--- config.mk ---
export PLATFORM = ihp-sg13g2
export DESIGN_NAME = dmem_responder
export DESIGN_NICKNAME = d
export VERILOG_FILES = /design/src/rtl/dmem_pkg.sv /design/src/rtl/dmem_array.sv /design/src/rtl/dmem_responder.sv
export SDC_FILE = /design/constraint.sdc
export NUM_CORES = 2
export LEC_CHECK = 0
export ABC_AREA = 1
export BUFFER_PORTS_ARGS = -buffer_cell sg13g2_buf_4
export CAP_MARGIN = 25
export CORE_MARGIN = 20
export CORE_UTILIZATION = 60
export DETAILED_ROUTE_END_ITERATION = 12
export PLACE_DENSITY_LB_ADDON = 0.12
export SLEW_MARGIN = 20
export SYNTH_ARGS = -nofsm -noshare
export SYNTH_HDL_FRONTEND = slang
export SYNTH_SLANG_ARGS = --single-unit
export TNS_END_PERCENT = 20
--- constraint.sdc ---
create_clock -name Clk -period 2 [get_ports Clk]
set_clock_uncertainty 0.15 [all_clocks]
set_input_delay 0.1 -clock Clk [delete_from_list [all_inputs] [get_ports Clk]]
set_output_delay 0.1 -clock Clk [all_outputs]
set_load 0.03 [all_outputs]
--- src/rtl/dmem_pkg.sv ---
// Shared types and constants for the data-memory responder.
// Latency: none (definitions only).
// Backpressure: none (definitions only).
package dmem_pkg;

    localparam int WORD_W      = 32;
    localparam int MAX_LATENCY = 15;
    localparam int CNT_W       = $clog2(MAX_LATENCY + 1);

    typedef enum logic [1:0] {
        IDLE = 2'd0,
        WAIT = 2'd1,
        RESP = 2'd2
    } state_e;

endpackage

--- src/rtl/dmem_array.sv ---
// DEPTH x WORD_W register storage, synchronous write, asynchronous read.
// Latency: write lands on the clock edge; read is combinational.
// Backpressure: none; a write is taken on every cycle wr_en is high.
module dmem_array
    import dmem_pkg::*;
#(
    parameter int DEPTH = 64,
    parameter int AW    = $clog2(DEPTH)
) (
    input  logic              Clk,
    input  logic              wr_en,
    input  logic [AW-1:0]     wr_idx,
    input  logic [WORD_W-1:0] wr_dat,
    input  logic [AW-1:0]     rd_idx,
    output logic [WORD_W-1:0] rd_dat
);

    // Contents are deliberately left unreset; software owns initialisation.
    logic [WORD_W-1:0] mem_q [DEPTH];

    // Store port: one word per cycle when enabled.
    always_ff @(posedge Clk) begin
        if (wr_en) begin
            mem_q[wr_idx] <= wr_dat;
        end
    end

    assign rd_dat = mem_q[rd_idx];

endmodule

--- src/rtl/dmem_responder.sv ---
// Single-outstanding data-memory responder for the core MEM stage; optional DMEM_ALIGN_CHECK_EN flags misaligned accesses.
// Latency: RespValid pulses LATENCY cycles after the accept edge; next accept possible one cycle later.
// Backpressure: ReqReady only in IDLE; StallM holds the pipeline while a request waits or is in flight.
module dmem_responder
    import dmem_pkg::*;
#(
    parameter int LATENCY = 2,
    parameter int DEPTH   = 64
) (
    input  logic              Clk,
    input  logic              reset,
    input  logic              ReqValid,
    input  logic              ReqWrite,
    input  logic [31:0]       ReqAddr,
    input  logic [31:0]       ReqWData,
    output logic              ReqReady,
    output logic              StallM,
    output logic              RespValid,
    output logic [31:0]       RespRData,
    output logic              RespErr
);

    localparam int               AW       = $clog2(DEPTH);
    localparam logic [CNT_W-1:0] CNT_LOAD = CNT_W'(LATENCY - 1);
    localparam logic [CNT_W-1:0] CNT_ONE  = CNT_W'(1);

    state_e            state_q, state_d;
    logic [CNT_W-1:0]  cnt_q, cnt_d;
    logic [WORD_W-1:0] rdata_q, rdata_d;

    logic              accept;
    logic              misalign;
    logic              wr_en;
    logic [AW-1:0]     word_idx;
    logic [WORD_W-1:0] rd_dat;
    logic              addr_unused;

    // Upper address bits wrap away; the byte offset only matters with the alignment check.
    assign word_idx    = ReqAddr[AW+1:2];
    assign addr_unused = ^{ReqAddr[31:AW+2], ReqAddr[1:0]};

`ifdef DMEM_ALIGN_CHECK_EN
    assign misalign = (ReqAddr[1:0] != 2'b00);
`else
    assign misalign = 1'b0;
`endif

    assign accept = ReqValid && (state_q == IDLE);
    assign wr_en  = accept && ReqWrite && !misalign;

    dmem_array #(
        .DEPTH (DEPTH),
        .AW    (AW)
    ) u_array (
        .Clk    (Clk),
        .wr_en  (wr_en),
        .wr_idx (word_idx),
        .wr_dat (ReqWData),
        .rd_idx (word_idx),
        .rd_dat (rd_dat)
    );

    // Next-state: capture the response at accept, count down WAIT, one RESP cycle.
    always_comb begin
        state_d = state_q;
        cnt_d   = cnt_q;
        rdata_d = rdata_q;
        unique case (state_q)
            IDLE: begin
                if (accept) begin
                    // Load data is sampled now, so later traffic cannot disturb it.
                    rdata_d = (ReqWrite || misalign) ? '0 : rd_dat;
                    if (LATENCY > 1) begin
                        state_d = WAIT;
                        cnt_d   = CNT_LOAD;
                    end else begin
                        state_d = RESP;
                    end
                end
            end
            WAIT: begin
                if (cnt_q == CNT_ONE) begin
                    state_d = RESP;
                    cnt_d   = '0;
                end else begin
                    cnt_d = cnt_q - CNT_ONE;
                end
            end
            RESP: begin
                state_d = IDLE;
            end
            default: begin
                state_d = IDLE;
                cnt_d   = '0;
            end
        endcase
    end

    // State registers; reset abandons any in-flight transaction.
    always_ff @(posedge Clk or posedge reset) begin
        if (reset) begin
            state_q <= IDLE;
            cnt_q   <= '0;
            rdata_q <= '0;
        end else begin
            state_q <= state_d;
            cnt_q   <= cnt_d;
            rdata_q <= rdata_d;
        end
    end

`ifdef DMEM_ALIGN_CHECK_EN
    logic err_q, err_d;

    // Error flag is latched with the request and only shown during RESP.
    always_comb begin
        err_d = err_q;
        if (accept) begin
            err_d = misalign;
        end
    end

    // Error flag register.
    always_ff @(posedge Clk or posedge reset) begin
        if (reset) begin
            err_q <= 1'b0;
        end else begin
            err_q <= err_d;
        end
    end

    assign RespErr = (state_q == RESP) && err_q;
`else
    assign RespErr = 1'b0;
`endif

    assign ReqReady  = (state_q == IDLE);
    assign StallM    = ((state_q == IDLE) && ReqValid) || (state_q == WAIT);
    assign RespValid = (state_q == RESP);
    assign RespRData = rdata_q;

endmodule

==> key figures <==
Outcome
  • Status: finished, violations left
  • Failing checks: max-fanout violations

Yosys
  • Synth top area share: 54.21%
  • Register area share after synthesis: 54.21%
  • Multiplexer share of the synthesized area: 0%
  • Syn. warnings: 1
  • Avg Cell Area, Syn: 15.92 sq um
  • Top cells by area, synth: dfrbpq_1 54%, nand2_1 19%, o21ai_1 9.9%
  • Mapped Cells: 11.84k
  • XOR/XNOR Fraction of Synth Area: 0%
  • Compound-Gate Fraction of Synth Area: 9.966%
  • Post-synth cell types: 24
  • Seq cells post-synth: 2086
  • Largest family of logic cells by synthesized area: simple AND/OR/NAND/NOR gates
  • Mapped cell area: 188500 sq um
  • Post-synthesis simple-gate area fraction: 26.18%
  • Synth area leader: dfrbpq_1

Floorplanning
  • Die area: 360600 sq um
  • Die Wd: 600.5 um
  • # rows: 147
  • Die Ht: 600.5 um
  • Io pins: 104
  • Starting density of the core: 60.56%
  • Core area: 311300 sq um
  • Tap cells: 0

Timing
  • Finish-stage setup viols: 0
  • Final Max Slew Viols: 0
  • Max-fanout violation count: 1
  • Final critical-path setup slack: 0.07006 ns
  • RSZ-0062 raised after global routing: false
  • Tmin final: 1.930 ns
  • Slew Limit Headroom: 70.99%
  • Final hold viol count: 0
  • F_max: 518.2 MHz
  • Period Utilization, post-route: 96.50%
  • Worst-Margin Slew: 0.7275 ns

Final layout
  • Area Growth Syn to Fin: 19.08%
  • Non-Filler Instances: 15.27k
  • Final Util: 72.12%
  • # diodes: 0
  • Layout cell share with drive strength beyond 1: 9.037%
  • Nets: 15.32k

Power
  • Leak Pwr: 6852 nW
  • Max VDD drop: 23.56 mV
  • Net Sw Power: 19.26 mW
  • Power per standard cell area: 489.1 nW/um^2
  • Switching share of power: 17.54%
  • Int Pwr: 90.53 mW
  • Combinational share of power: 6.0%
  • Total chip power: 109.8 mW
  • Seq pwr share: 58.1%
  • Clock power frac: 35.8%

Place
  • Final Wtd Congestion: 0.5073
  • Placed Cells: 14.86k
  • I/O Buffers: 76
  • Dpl ws: -0.3975 ns
  • Final HPWL DP: 367.5 mm

Drt
  • Metal3 wire len: 217.9 mm
  • Post-Route WL: 480.8 mm
  • Drt wl/cell: 31.49 um
  • Initial DRC Count: 6518
  • Vias post-DR: 91.64k
  • Residual DRC: 0
  • WL Metal2: 227.5 mm
  • Router iterations before antenna repair: 5
  • Vias/cell: 6.002
  • Metal4 wire length: 34.74 mm
  • Final ANT Viol Nets: 0

Worst setup path
  • Critical Path Fanout Max: 8
  • Cell-by-cell listing of the critical path: buf_4 > nand2_2 > nor2b_2 > buf_8 > buf_8 > buf_1 > buf_2 > buf_1 > nand2_1 > nand2_1 > nor2_1 > nand2_1 > nand2_1 > nand2_1 > nor2_1 > nand2_1 > nand2_1 > nand2_1
  • Most used cell, CP: nand2_1
  • Flop2flop setup slack: 0.10 ns
  • Worst EP required: 2.18 ns
  • CP peak stage delay: 0.23 ns
  • Critical path class: in -> reg
  • Setup crit end kind: flip-flop
  • Setup crit start kind: primary input
  • Crit path max-delay cell type: buf_1
  • CP Data Arrival Time: 2.11 ns

Hold path
  • Hold WC Path Type: in -> reg

Global route
  • GRT Total Usage: 16.59%
  • Grt total ovfl: 0
  • Vias in the first global route: 87.26k
  • First-pass GRT wire length: 692.4 mm
  • Pin count of the biggest net entering global routing: 17
  • Antenna violations before repair: 3

Clock network
  • Clock buffer count from CTS: 342
  • Maximum root-to-sink buffer count: 4
  • Root buffer cell: buf_16
  • CTS clk-pin slew, worst paths: 0.02 ns
  • Worst-Skew Late Latency: 0.47 ns
  • Htree depth: 6
  • CTS tree: done
  • Clk sinks: 2086

Job
  • Max Cap Viol: 0
==> cells in the final DEF, fill, tap and decap left out, drive strengths merged <==
master | netlist | routed
nand2b | 1 | 1
a21o | 2 | 2
nor3 | 14 | 14
a21oi | 3 | 3
nand3 | 808 | 808
tiehi | 1 | 2048
dfrbpq | 2086 | 2086
o21ai | 2065 | 2065
inv | 59 | 60
buf | 1073 | 2427
nor2b | 8 | 8
tielo | 1 | 1
nor2 | 590 | 590
dlygate4sd3 | 0 | 30
nand2 | 5127 | 5127
==> worst max-delay path: cells and delay by family <==
family | cells | cell delay, ns
and+or+nand+nor | 12 | 1.02
buffers and inverters | 6 | 0.96
==> layer usage <==
| metal | global-route usage, % | vias to the layer above | share of wire (%) |
|---|---|---|---|
| Metal5 | 0.002788 | - | 0.13 |
| Metal4 | 0.8906 | 59 | 7.2 |
| Metal3 | 27.42 | 4163 | 45 |
| Metal2 | 39.14 | 42800 | 47 |
| Metal1 | - | 44620 | - |
==> kinds of logic (layout without fill, tap and decap cells) <==
group | count (synthesis) | after routing
and+or+nand+nor | 6548 | 6548
DFF | 2086 | 2086
AOI/OAI and AO/OA | 2070 | 2070
buffers and inverters | 1132 | 2517
other | 2 | 2049
==> cell usage after synthesis <==
| master | count |
|---|---|
| a21o_1 | 2 |
| a21oi_1 | 3 |
| buf_1 | 263 |
| buf_16 | 4 |
| buf_2 | 103 |
| buf_4 | 199 |
| buf_8 | 504 |
| dfrbpq_1 | 2086 |
| inv_1 | 52 |
| inv_2 | 3 |
| inv_4 | 3 |
| inv_8 | 1 |
| nand2_1 | 5058 |
| nand2_2 | 69 |
| nand2b_1 | 1 |
| nand3_1 | 808 |
| nor2_1 | 584 |
| nor2_2 | 6 |
| nor2b_2 | 8 |
| nor3_1 | 10 |
| nor3_2 | 4 |
| o21ai_1 | 2065 |
| tiehi | 1 |
| tielo | 1 |
==> worst paths after layout <==
path | startpoint | endpoint | depth (start not counted)
min in group asynchronous | reset | RespRData[6] | 3
worst max register to register | state_q[0] | u_array.mem_q[19][10] | 11
max in group asynchronous | reset | RespRData[13] | 5
worst min-delay path | ReqWData[24] | u_array.mem_q[33][24] | 3
worst min register to register | u_array.mem_q[34][27] | u_array.mem_q[34][27] | 2
worst max-delay path | ReqAddr[4] | RespRData[5] | 18
==> power groups by stage <==
stage          registers (mW)  clock network (mW)  logic (mW)
3_3_place_gp             64.1                   0        6.07
4_1_cts                  63.8                39.0        6.42
3_5_place_dp             64.2                   0        6.31
6_report                 63.8                39.3        6.63
2_1_floorplan            63.7                   0        4.17
5_1_grt                  64.0                40.5        7.33
==> state kept, by name (all words and copies together), names as in the netlist <==
signal,flops
u_array.mem_q,2048
cnt_q,4
state_q,2
RespRData,32
==> repair_timing <==
| action | CTS | global route |
|---|---|---|
| setup buffers | 0 | 18 |
| gates cloned | 0 | 0 |
| hold buffers | 30 | 0 |
| hold endpoints to repair | 212 | 0 |
| pin swaps | 0 | 3 |
| endpoints found under the setup margin | 19 | 302 |
| resized for setup | 3 | 5 |
==> per-stage QoR <==
stage | instance area [sq um] | setup TNS, ns | hold slack [ns]
2_1_floorplan | 203400 | 0 | 0.1167
3_3_place_gp | 207500 | -2.394 | 0.1258
3_5_place_dp | 207600 | -8.400 | 0.1301
4_1_cts | 224300 | 0 | 0.0007019
5_1_grt | 224500 | 0 | 0.008740
6_report | 224500 | 0 | 0.1155
==> cell type report <==
class / count / area (sq um)
Clock buffer: 357 / 16190
Tie cell: 2049 / 14870
Multi-Input combinational cell: 8618 / 68150
Fill cell: 14340 / 86790
Sequential cell: 2086 / 102200
Clock inverter: 1 / 7.258
Inverter: 59 / 355.6
Timing Repair Buffer: 2100 / 22710
(Power assumes the default switching activity.)
